$ cat src/rtl/mem_bus_arbiter_pkg.sv
// Shared MemoryBus types for the N-master arbiter: command/result structs,
// arbitration mode and grant-FSM state encodings, plus an index-width helper.
// No ports; imported by mem_bus_arbiter and rr_picker.
package mem_bus_arbiter_pkg;

  localparam int DATA_W = 32;

  // Master/slave command: write data plus the start request level.
  typedef struct packed {
    logic [DATA_W-1:0] data;
    logic              start;
  } cmd_t;

  // Slave response: read data plus a single-cycle done strobe.
  typedef struct packed {
    logic [DATA_W-1:0] data;
    logic              done;
  } result_t;

  typedef enum logic {
    ARB_RR    = 1'b0,
    ARB_FIXED = 1'b1
  } arb_mode_t;

  typedef enum logic [1:0] {
    IDLE  = 2'd0,
    ISSUE = 2'd1,
    WAIT  = 2'd2
  } arb_state_t;

  // Width of a master index; a single master still needs a 1-bit field.
  function automatic int idx_w(input int n);
    return (n > 1) ? $clog2(n) : 1;
  endfunction

endpackage

$ cat src/rtl/mem_bus_arbiter_rr_picker.sv
// Combinational winner selection for the arbiter.
// Ports: req_i (request vector), ptr_i (round-robin start index), mode_i
// (ARB_RR / ARB_FIXED) -> winner_o (granted index), valid_o (any request).
module rr_picker
  import mem_bus_arbiter_pkg::*;
#(
  parameter  int NUM_MASTERS = 2,
  localparam int IDX_W       = idx_w(NUM_MASTERS)
) (
  input  logic [NUM_MASTERS-1:0] req_i,
  input  logic [IDX_W-1:0]       ptr_i,
  input  arb_mode_t              mode_i,
  output logic [IDX_W-1:0]       winner_o,
  output logic                   valid_o
);

  logic             lo_vld;
  logic [IDX_W-1:0] lo_win;
  logic             hi_vld;
  logic [IDX_W-1:0] hi_win;

  // Two scans in one descending loop: lowest requester overall, and lowest
  // requester at or above the pointer. Round-robin prefers the latter and
  // falls back to the former, which is the wrap-around case.
  always_comb begin
    lo_vld = 1'b0;
    lo_win = '0;
    hi_vld = 1'b0;
    hi_win = '0;
    for (int i = NUM_MASTERS - 1; i >= 0; i--) begin
      if (req_i[i]) begin
        lo_vld = 1'b1;
        lo_win = IDX_W'(i);
        if (i >= int'(ptr_i)) begin
          hi_vld = 1'b1;
          hi_win = IDX_W'(i);
        end
      end
    end
    valid_o  = lo_vld;
    winner_o = (mode_i == ARB_RR && hi_vld) ? hi_win : lo_win;
  end

endmodule

$ cat src/rtl/mem_bus_arbiter.sv
// N-master to 1-slave MemoryBus arbiter with registered grant FSM.
// Ports: clk_i/rst_ni; per-master m_address_i/m_we_i/m_cmd_i -> m_result_o;
// force_en_i/force_sel_i debug override; slave s_address_o/s_we_o/s_cmd_o <- s_result_i;
// grant_o one-hot owner; timeout_err_o one-cycle abort pulse.
module mem_bus_arbiter
  import mem_bus_arbiter_pkg::*;
#(
  parameter  int NUM_MASTERS    = 2,
  parameter  int ADDR_W         = 30,
  parameter  int ARB_MODE       = 0,
  parameter  int TIMEOUT_CYCLES = 0,
  parameter  int CNT_W          = 16,
  localparam int IDX_W          = idx_w(NUM_MASTERS)
) (
  input  logic                   clk_i,
  input  logic                   rst_ni,
  input  logic [ADDR_W-1:0]      m_address_i [NUM_MASTERS],
  input  logic [NUM_MASTERS-1:0] m_we_i,
  input  cmd_t                   m_cmd_i     [NUM_MASTERS],
  output result_t                m_result_o  [NUM_MASTERS],
  input  logic                   force_en_i,
  input  logic [IDX_W-1:0]       force_sel_i,
  output logic [ADDR_W-1:0]      s_address_o,
  output logic                   s_we_o,
  output cmd_t                   s_cmd_o,
  input  result_t                s_result_i,
  output logic [NUM_MASTERS-1:0] grant_o,
  output logic                   timeout_err_o
);

  localparam arb_mode_t       MODE     = (ARB_MODE != 0) ? ARB_FIXED : ARB_RR;
  localparam bit              TMO_EN   = (TIMEOUT_CYCLES != 0);
  localparam logic [CNT_W-1:0] TMO_LAST = CNT_W'((TIMEOUT_CYCLES > 0) ? TIMEOUT_CYCLES - 1 : 0);

  arb_state_t             state_q, state_d;
  logic [IDX_W-1:0]       owner_q, owner_d;
  logic [NUM_MASTERS-1:0] grant_q, grant_d;
  logic [IDX_W-1:0]       rr_ptr_q, rr_ptr_d;
  logic [IDX_W-1:0]       last_owner_q, last_owner_d;
  logic                   masked_q, masked_d;
  logic [CNT_W-1:0]       cnt_q, cnt_d;

  logic [NUM_MASTERS-1:0] req;
  logic [IDX_W-1:0]       win;
  logic                   win_vld;

  cmd_t                   own_cmd;
  logic [ADDR_W-1:0]      own_addr;
  logic                   own_we;
  logic                   tmo_hit;
  logic                   abort;
  logic                   finish;
  logic [IDX_W-1:0]       next_ptr;

  assign own_cmd  = m_cmd_i[owner_q];
  assign own_addr = m_address_i[owner_q];
  assign own_we   = m_we_i[owner_q];
  assign tmo_hit  = TMO_EN && (cnt_q == TMO_LAST);
  assign next_ptr = (owner_q == IDX_W'(NUM_MASTERS - 1)) ? '0 : owner_q + 1'b1;
  assign grant_o  = grant_q;

  // The master that just finished still holds start for one cycle after its
  // done; masking it for the first IDLE cycle keeps that stale level from
  // being re-granted. Force mode narrows eligibility to a single index.
  always_comb begin
    for (int i = 0; i < NUM_MASTERS; i++) begin
      req[i] = m_cmd_i[i].start & ~(masked_q && (last_owner_q == IDX_W'(i)));
      if (force_en_i && (force_sel_i != IDX_W'(i))) begin
        req[i] = 1'b0;
      end
    end
  end

  rr_picker #(
    .NUM_MASTERS(NUM_MASTERS)
  ) u_picker (
    .req_i    (req),
    .ptr_i    (rr_ptr_q),
    .mode_i   (MODE),
    .winner_o (win),
    .valid_o  (win_vld)
  );

  always_comb begin
    state_d      = state_q;
    owner_d      = owner_q;
    grant_d      = grant_q;
    rr_ptr_d     = rr_ptr_q;
    last_owner_d = last_owner_q;
    masked_d     = masked_q;
    cnt_d        = cnt_q;
    abort        = 1'b0;
    finish       = 1'b0;

    s_address_o   = '0;
    s_we_o        = 1'b0;
    s_cmd_o       = '0;
    timeout_err_o = 1'b0;
    for (int i = 0; i < NUM_MASTERS; i++) begin
      m_result_o[i] = '0;
    end

    case (state_q)
      IDLE: begin
        masked_d = 1'b0;
        if (win_vld) begin
          owner_d = win;
          grant_d = NUM_MASTERS'(1) << win;
          state_d = ISSUE;
        end
      end

      ISSUE: begin
        s_address_o   = own_addr;
        s_we_o        = own_we;
        s_cmd_o       = own_cmd;
        s_cmd_o.start = 1'b1;
        cnt_d         = '0;
        state_d       = WAIT;
      end

      WAIT: begin
        s_address_o   = own_addr;
        s_we_o        = own_we;
        s_cmd_o       = own_cmd;
        s_cmd_o.start = 1'b0;

        // A real done always beats the timeout in the same cycle.
        if (s_result_i.done) begin
          finish = 1'b1;
        end else if (tmo_hit) begin
          abort  = 1'b1;
          finish = 1'b1;
        end else if (TMO_EN) begin
          cnt_d = cnt_q + 1'b1;
        end

        timeout_err_o = abort;
        for (int i = 0; i < NUM_MASTERS; i++) begin
          if (owner_q == IDX_W'(i)) begin
            m_result_o[i] = abort ? '{data: '0, done: 1'b1} : s_result_i;
          end
        end

        if (finish) begin
          state_d      = IDLE;
          grant_d      = '0;
          rr_ptr_d     = next_ptr;
          last_owner_d = owner_q;
          masked_d     = 1'b1;
        end
      end

      default: begin
        state_d = IDLE;
        grant_d = '0;
      end
    endcase
  end

  always_ff @(posedge clk_i or negedge rst_ni) begin
    if (!rst_ni) begin
      state_q      <= IDLE;
      owner_q      <= '0;
      grant_q      <= '0;
      rr_ptr_q     <= '0;
      last_owner_q <= '0;
      masked_q     <= 1'b0;
      cnt_q        <= '0;
    end else begin
      state_q      <= state_d;
      owner_q      <= owner_d;
      grant_q      <= grant_d;
      rr_ptr_q     <= rr_ptr_d;
      last_owner_q <= last_owner_d;
      masked_q     <= masked_d;
      cnt_q        <= cnt_d;
    end
  end

endmodule
$ cat config.mk
export PLATFORM = asap7
export DESIGN_NAME = mem_bus_arbiter
export DESIGN_NICKNAME = d
export VERILOG_FILES = /design/src/rtl/mem_bus_arbiter_pkg.sv /design/src/rtl/mem_bus_arbiter_rr_picker.sv /design/src/rtl/mem_bus_arbiter.sv
export SDC_FILE = /design/constraint.sdc
export NUM_CORES = 1
export LEC_CHECK = 0
export CAP_MARGIN = 20
export CORE_UTILIZATION = 45
export CORNER = TC
export CTS_BUF_LIST = BUFx4_ASAP7_75t_R
export DETAILED_ROUTE_END_ITERATION = 8
export DONT_BUFFER_PORTS = 1
export PLACE_DENSITY = 0.73
export SYNTH_ARGS = -nofsm -noshare
export SYNTH_HDL_FRONTEND = slang
export SYNTH_SLANG_ARGS = --single-unit
$ cat constraint.sdc
# times in ps, capacitances in fF
create_clock -name clk_i -period 220 [get_ports clk_i]
set_clock_uncertainty 10 [all_clocks]
set_input_delay 11 -clock clk_i [delete_from_list [all_inputs] [get_ports clk_i]]
set_output_delay 11 -clock clk_i [all_outputs]
set_load 2 [all_outputs]
==> results.yml, run 1 <==
floorplan:
  core-area_sq_um: 66.92
  start_util: 0.4621
  rows: 30
  die_h_um: 10.29
  io_pins: 298
  die-area_sq_um: 105.9
  die_x_um: 10.29
sta:
  slew_headroom: 0.7567
  setup_viol: 131
  tightestPinTransition_ps: 77.86
  fmax_ghz: 3.668
  fin_ws_ps: -52.66
  finalSetupTns_ps: -5793
  final-max-slew-violation-count: 0
  hold_ws_ps: 2.512
  rsz0062_at_grt: "yes"
  finalCriticalPeriod_ps: 272.7
  fin_crit_sh: 1.239
  hold_violations: 0
cts:
  clock_sink_count: 8
  cts_tree: "done"
  clk_path_buf_depth: 2
  clk_latency_ps: 46
  cts-root-buf: "BUFx4"
  clk_pin_slew_worst_paths_ps: 13
  h-tree-depth: 1
  cts_buffers: 3
placement:
  portBuffers: 0
  routabilityCongestion: 0.5777
  dp.cells: 388
  dpl.hpwl_um: 933.5
  place_area_sq_um: 33.10
cells_and_area:
  diodes: 0
  fillers: 352
  syn_to_final_growth_pct: 19.80
  fin_cells: 417
  fin_area_sq_um: 37.05
  final_nets: 524
  drive_above_1_share: 0.7031
drt:
  ant_nets: 0
  drt_iter0_markers: 105
  via_count: 3047
  wl_per_cell_um: 2.695
  firstDrtPassIters: 4
  finalWirelength_mm: 1.124
  drc_errors: 0
  drt-vias-per-instance: 7.307
synthesis:
  synth_flop_cell: "DFFASRHQNx1"
  syn_avg_cell_area_sq_um: 0.09314
  async_flop_share: 1.000
  syn-instance-count: 332
  ys_top_cells_by_area: "AND2x2 (54%), AO21x1 (19%), DFFASRHQNx1 (9.8%)"
  synth_top_area_share: 0.5431
  synth_top_cell_by_area: "AND2x2"
  yosysWarnings: 1
  synth_cell_types: 20
  ys_seq_area_frac: 0.09807
  synthesis.area_sq_um: 30.92
  ys_ff_latch: 8
worst_setup_path:
  startpoint_type: "register"
  worst-setup-path-type: "register to output port"
  crit_path_end_kind: "output port"
  critPathRequiredTime_ps: 199
  worst-endpoint-arrival_ps: 252
  path_max_fanout: 60
power:
  ir_drop_mv: 8.754
  power.leakage_nw: 37.52
  pwr_density_cell_nw_per_um2: 34790
global_routing:
  grt_usage: 0.1191
  grt_pass1_vias: 2878
  grt_pass1_wl_mm: 1.610
  grt_max_degree: 61
  grt_overflow: 0
hold_path:
  hold_path_class: "input port to register"
flow_run:
  drv_cap: 0
outcome:
  outcome: "finished with violations"
  violations: "setup timing"
[sequential cells by signal (all words and copies together) (netlist names)]
| name | cells |
|---|---|
| grant_o | 2 |
| last_owner_q | 1 |
| masked_q | 1 |
| owner_q | 1 |
| rr_ptr_q | 1 |
| state_q | 2 |
[through the flow]
stage | setup slack [ps] | total power [W] | utilization
after global routing | -58.57 | 0.001336 | 0.5536
after global placement | -2.224 | 0.001071 | 0.4946
final | -52.66 | 0.001289 | 0.5536
after CTS | -48.92 | 0.001227 | 0.5397
after detailed placement | -6.172 | 0.001081 | 0.4946
after floorplan | -2.578 | 0.0009810 | -
[layout make-up]
| cell class | count | area (sq um) | area share |
|---|---|---|---|
| Sequential cell | 8 | 3.033 | 0.08186 |
| Inverter | 12 | 0.5978 | 0.01614 |
| Timing Repair Buffer | 43 | 5.249 | 0.1417 |
| Tie cell | 9 | 0.3937 | 0.01063 |
| Multi-Input combinational cell | 282 | 25.72 | 0.6942 |
| Tap cell | 60 | 1.750 | 0.04723 |
| Clock buffer | 3 | 0.3062 | 0.008264 |
[per-layer routing]
| metal | vias up | wire (um) | global-route usage |
|---|---|---|---|
| M6 | 0 | 0 | 0 |
| M4 | 185 | 205 | 0.07335 |
| M5 | 0 | 158 | 0.09112 |
| M7 | - | 0 | 0 |
| M2 | 1383 | 321 | 0.2262 |
| M1 | 1085 | - | - |
| M3 | 394 | 438 | 0.2032 |
[cell usage in the layout, fill, tap and decap left out, drive strengths merged]
cell type	synthesis	layout
OAI21	3	3
AO21	66	66
OA21	2	2
INV	12	12
TIELO	1	1
AND2	193	193
AO22	1	1
OR3	2	2
OAI22	2	2
AO32	2	2
AOI21	3	3
AND3	2	2
DFFASRHQN	8	8
NAND2	5	5
NOR2	1	1
BUF	28	46
TIEHI	1	8
[critical path, stage by stage (launching register included)]
cell         delay (ps)
DFFASRHQNx1          59
BUFx3                26
INVx3                12
BUFx16f              24
AO21x1               37
AND2x2               24
[cell families after synthesis]
family	Yosys count	synth area share
AO/OA/AOI/OAI	79	0.2376
flip-flops	8	0.09807
buffers and inverters	40	0.08345
AND/OR/NAND/NOR	203	0.5780
other	2	0.002829
[final timing paths]
path	start	endpoint	slack (ps)	cells after the start
worst min-delay path	force_en_i	grant_o[0]	3	5
worst min register to register	grant_o[0]	grant_o[0]	48	1
worst max-delay path	owner_q	s_cmd_o[11]	-53	5
min in group asynchronous	rst_ni	grant_o[1]	16	5
max in group asynchronous	rst_ni	last_owner_q	171	5
worst max register to register	state_q[1]	grant_o[0]	-2	7
[synth_stat cells (2+ instances only)]
library cell and n:
OA21x2 2, AND2x2 192, AO21x1 66, OR3x1 2, BUFx2 28, AND3x1 2
AOI21x1 3, OAI22x1 2, OAI21x1 3, AO32x1 2, NAND2x1 4, DFFASRHQNx1 8
INVx1 11
[power by group]
group / leakage (nW) / internal, W / total [W] / switching [W]
Combinational: 35.8 / 0.000612 / 0.00116 / 0.000549
Clock: 0.358 / 0.0000244 / 0.0000399 / 0.0000155
Sequential: 1.35 / 0.0000707 / 0.0000878 / 0.0000171
Total: 37.5 / 0.000707 / 0.00129 / 0.000581
[what timing repair did]
| item | CTS | global route |
|---|---|---|
| endpoints found under the setup margin | 131 | 133 |
| endpoints found under the hold margin | 16 | 0 |
| cloned | 5 | 1 |
| setup buffers | 3 | 5 |
| hold buffers | 13 | 0 |
| pin swaps | 3 | 2 |
| gates resized for setup | 23 | 9 |
Power figures use the tool's default switching activity.
==> run 2, diff against run 1 <==
- ABC_AREA: default -> 1
==> results.yml, run 2 <==
sta:
  rsz0062_at_grt: "yes"
  hold_violations: 0
  tightestPinTransition_ps: 88.30
  finalCriticalPeriod_ps: 282.1
  fin_crit_sh: 1.282
  setup_viol: 131
  finalSetupTns_ps: -5583
  fmax_ghz: 3.545
  slew_headroom: 0.7240
  fin_ws_ps: -62.11
  final-max-slew-violation-count: 0
synthesis:
  syn_avg_cell_area_sq_um: 0.09658
  synth_flop_cell: "DFFASRHQNx1"
  syn-instance-count: 343
  synthesis.area_sq_um: 33.13
  ys_ff_latch: 8
  async_flop_share: 1.000
  synth.most_common_cell: "AND2x2"
  ys_seq_area_frac: 0.09155
  synth_top_area_share: 0.3248
  synth_common_cells: "AND2x2 (123), AO21x1 (66), AND3x1 (65)"
  synth_cell_types: 23
  synth_top_cell_by_area: "AND2x2"
  yosysWarnings: 1
  ys_top_cells_by_area: "AND2x2 (32%), AO21x1 (17%), AND3x1 (17%)"
floorplan:
  start_util: 0.4639
  die-area_sq_um: 111.9
  rows: 31
  core-area_sq_um: 71.41
  die_x_um: 10.58
  die_h_um: 10.58
  io_pins: 298
global_routing:
  use_m2: 0.1780
  grt_usage: 0.09802
  grt_pass1_vias: 2960
  gr-usage-m3: 0.1578
  grt.busiest_layer: "M2"
  grt_max_degree: 65
  m4_usage: 0.08543
  grt_pass1_wl_mm: 1.417
  grt_overflow: 0
cts:
  cts_buffers: 3
  clock_sink_count: 8
  h-tree-depth: 1
  clk_pin_slew_worst_paths_ps: 13
  clk_path_buf_depth: 2
  cts-root-buf: "BUFx4"
  cts_tree: "done"
  clk_latency_ps: 46
worst_setup_path:
  reg2reg_to: "grant_o[0]"
  crit_chain: "BUFx10, AND2x2, AO21x1, AND2x2"
  reg2reg_from: "state_q[1]"
  worst-setup-path-type: "register to output port"
  path_common_cell: "AND2x2"
  crit_path_end_kind: "output port"
  path_buf_inv: 1
  critPathRequiredTime_ps: 199
  cpMaxStageDelayCell: "DFFASRHQNx1"
  worst-endpoint-arrival_ps: 261
  reg2reg_depth: 7
  rrSetupSlack_ps: -21
  crit_family: "flip-flops"
  cp-startpoint: "owner_q"
  path_max_fanout: 57
  slowest_delay_ps: 67
  startpoint_type: "register"
drt:
  finalWirelength_mm: 1.125
  drc_errors: 0
  wl_m2_um: 312
  drt-vias-per-instance: 7.515
  wl_m4_um: 231
  via_count: 3164
  wl_per_cell_um: 2.672
  firstDrtPassIters: 4
  drt_iter0_markers: 56
  wl_m3_um: 447
  ant_nets: 0
cells_and_area:
  diodes: 0
  utilization: 0.5878
  fin_cells: 421
  fillers: 343
  fin_area_sq_um: 41.98
  final_nets: 526
  layout_commonest_cell: "AND2x2"
  final_cell_mix: "AND2x2 (102), AO21x1 (65), AND3x2 (52), AND2x4 (29)"
  syn_to_final_growth_pct: 26.72
  drive_above_1_share: 0.6852
hold_path:
  hp-start: "force_sel_i"
  hold_path_class: "input port to register"
  min_path_cells: 5
  min_to: "grant_o[0]"
power:
  power.leakage_nw: 43.72
  pwr_density_cell_nw_per_um2: 35950
  ir_drop_mv: 11.34
outcome:
  violations: "setup timing"
  outcome: "finished with violations"
placement:
  portBuffers: 0
  routabilityCongestion: 0.5869
  dpl.hpwl_um: 879
  place_area_sq_um: 34.35
  dp.cells: 397
flow_run:
  drv_cap: 0
run 2: cell types whose count changed after synthesis, moves of 4 or more:
cell	change
NOR2x1	+4
AND3x1	+63
AND2x4	+7
BUFx2	-7
AND2x2	-69
BUFx6f	+7
BUFx3	+8
run 2: power by group:
part	internal [W]	switching, W
combinational	0.000715	0.000669
sequential	0.0000689	0.0000178
clock	0.0000244	0.0000146
run 2: area by class of cell:
cell class,instances,area (sq um),share of cell area
inverters,12,0.6415,0.01528
flip-flops and latches,8,3.033,0.07225
well taps,62,1.808,0.04307
repair buffers,43,6.517,0.1553
clock buffers,3,0.3062,0.007294
multi-input cells,284,29.28,0.6975
tie cells,9,0.3937,0.009378
run 2: routing by layer:
metal	vias to the layer above	part of all wire
M1	1144	-
M2	1466	0.28
M3	391	0.40
M4	163	0.21
M5	0	0.12
M6	0	0
M7	-	0
run 2: how the worst max path moves through the flow:
stage               slack, ps  cells past startpoint              end
finish                    -62                      4  s_address_o[25]
global route              -60                      4  s_address_o[17]
CTS                       -45                      5  s_address_o[25]
detailed placement          2                      6       grant_o[0]
global placement            6                      6       grant_o[0]
floorplan                  -2                      6       grant_o[0]
run 2: repair_timing:
action,CTS,global route
hold buffers,11,0
cloned,0,7
endpoints found under the hold margin,15,0
resized for setup,4,125
setup buffers,0,3
pin swaps,1,7
setup endpoints to repair,128,130
run 2: cells by family (layout without fill, tap and decap cells):
group | Yosys count | after routing | share of synthesized area
buf+inv | 49 | 58 | 0.1237
other cells | 2 | 9 | 0.002641
simple gates | 209 | 209 | 0.5761
flops | 8 | 8 | 0.09155
compound gates | 75 | 75 | 0.2060
run 2: worst reg2reg max path, stage delays in order, from the launching register on:
cell	delay, ps
DFFASRHQNx1	69
INVx4	15
AND2x4	24
BUFx6f	23
AO21x2	33
AOI21x1	22
NAND2x1	17
NAND2x2	12
run 2: per-stage QoR:
stage                     hold slack (ps)  total power, W  worst slack [ps]
after floorplan                    -20.16        0.001148            -2.387
after global placement             -20.02        0.001182             5.637
after detailed placement           -20.02        0.001194             1.935
after CTS                           4.854        0.001247            -44.86
after global routing                8.388        0.001561            -59.84
final                               4.859        0.001509            -62.11
==> run 3, diff against run 2 <==
- ABC_AREA: 1 -> 0
- CORE_ASPECT_RATIO: default -> 2
==> results.yml, run 3 (same netlist as run 1, synthesis figures left out) <==
outcome:
  outcome: "finished with violations"
  violations: "setup timing"
cells_and_area:
  fin_area_sq_um: 45.17
  utilization: 0.6671
  drive_above_1_share: 0.7200
  diodes: 0
  syn_to_final_growth_pct: 46.06
  layout_commonest_cell: "AND2x2"
  final_cell_mix: "AND2x2 (105), AND2x4 (88), AO21x1 (66), BUFx6f (23), BUFx3 (19)"
  final_nets: 542
worst_setup_path:
  crit_chain: "BUFx6f, INVx6, AND3x4, BUFx6f, AND2x2"
  startpoint_type: "register"
  cpMaxStageDelayCell: "DFFASRHQNx1"
  path_buf_inv: 3
  slowest_delay_ps: 67
  critPathRequiredTime_ps: 199
  path_max_fanout: 8
  worst-setup-path-type: "register to output port"
  crit_path_end_kind: "output port"
  worst-endpoint-arrival_ps: 246
  crit_family: "flip-flops"
  path_common_cell: "BUFx6f"
sta:
  setup_viol: 133
  rsz0062_at_grt: "yes"
  fin_ws_ps: -47.49
  fin_crit_sh: 1.216
  hold_violations: 0
  finalCriticalPeriod_ps: 267.5
  tightestPinTransition_ps: 62.79
  fmax_ghz: 3.738
  final-max-slew-violation-count: 0
  slew_headroom: 0.8038
  hold_ws_ps: 2.662
  finalSetupTns_ps: -5526
global_routing:
  grt_pass1_vias: 3156
  grt.busiest_layer: "M3"
  grt_usage: 0.1188
  grt_pass1_wl_mm: 1.606
  m4_usage: 0.09884
  grt_overflow: 0
  use_m2: 0.1762
  gr-usage-m3: 0.2411
  grt_max_degree: 51
power:
  power.leakage_nw: 51.42
  pwr_density_cell_nw_per_um2: 34420
  ir_drop_mv: 22.85
cts:
  clock_sink_count: 8
  cts-root-buf: "BUFx4"
  clk_latency_ps: 46
  cts_buffers: 3
  h-tree-depth: 1
  clk_path_buf_depth: 2
  cts_tree: "done"
  clk_pin_slew_worst_paths_ps: 13
drt:
  via_count: 3187
  ant_nets: 0
  firstDrtPassIters: 2
  finalWirelength_mm: 1.286
  drt-vias-per-instance: 6.913
  drc_errors: 0
  wl_per_cell_um: 2.790
  drt_iter0_markers: 20
placement:
  routabilityCongestion: 0.6157
  portBuffers: 0
  place_area_sq_um: 33.68
  dpl.hpwl_um: 905.4
floorplan:
  io_pins: 298
  core-area_sq_um: 67.71
  die_x_um: 7.861
  start_util: 0.4567
  die-area_sq_um: 107.9
  rows: 43
  die_h_um: 13.72
flow_run:
  drv_cap: 0
hold_path:
  hold_path_class: "input port to register"
run 3: path summary, 6_finish.rpt:
check | startpoint | end | slack (ps) | cells after the start
worst max-delay path | owner_q | m_result_o[8] | -47 | 5
worst min-delay path | force_en_i | grant_o[0] | 3 | 5
min in group asynchronous | rst_ni | state_q[1] | 16 | 5
worst max register to register | state_q[1] | grant_o[1] | -12 | 7
worst min register to register | grant_o[0] | grant_o[0] | 50 | 1
max in group asynchronous | rst_ni | owner_q | 170 | 5
run 3: final cells by class:
class                      count  area (sq um)
multi-input combinational    283         30.85
fill                         291         22.54
timing repair buffer          60         7.436
sequential                     8         3.033
tap                           86         2.508
inverter                      12        0.6415
tie                            9        0.3937
clock buffer                   3        0.3062
run 3: layer usage:
| layer | routed length (um) | part of all wire |
|---|---|---|
| M7 | 0 | 0 |
| M6 | 0 | 0 |
| M5 | 103 | 0.080 |
| M4 | 270 | 0.21 |
| M3 | 614 | 0.48 |
| M2 | 298 | 0.23 |
run 3: worst register-to-register path: cells and delay by family (launching register included):
kind | cells | stage delay [ps]
flip-flops | 1 | 64
buffers and inverters | 3 | 66
AO/OA/AOI/OAI | 3 | 72
AND/OR/NAND/NOR | 1 | 16
run 3: stage by stage:
step / worst slack (ps) / cells / total power, W
6_report: -47.49 / 461 / 0.001555
5_1_grt: -53.37 / 461 / 0.001603
4_1_cts: -46.81 / 448 / 0.001292
3_5_place_dp: -4.701 / 414 / 0.001074
3_3_place_gp: -1.827 / 414 / 0.001063
2_1_floorplan: -2.578 / 339 / 0.0009810
run 3: report_power, final:
group          internal [W]  switching, W  leakage (nW)
clock             0.0000244     0.0000142         0.358
sequential        0.0000707     0.0000165          1.35
combinational      0.000770      0.000660          49.7
run 3: what timing repair did:
action                                 in CTS  in global routing
hold buffers                               12                  0
cloned                                     10                  8
setup endpoints to repair                 131                132
pin swaps                                   8                 43
setup buffers                               9                  7
gates resized for setup                    47                115
endpoints found under the hold margin      15                  0
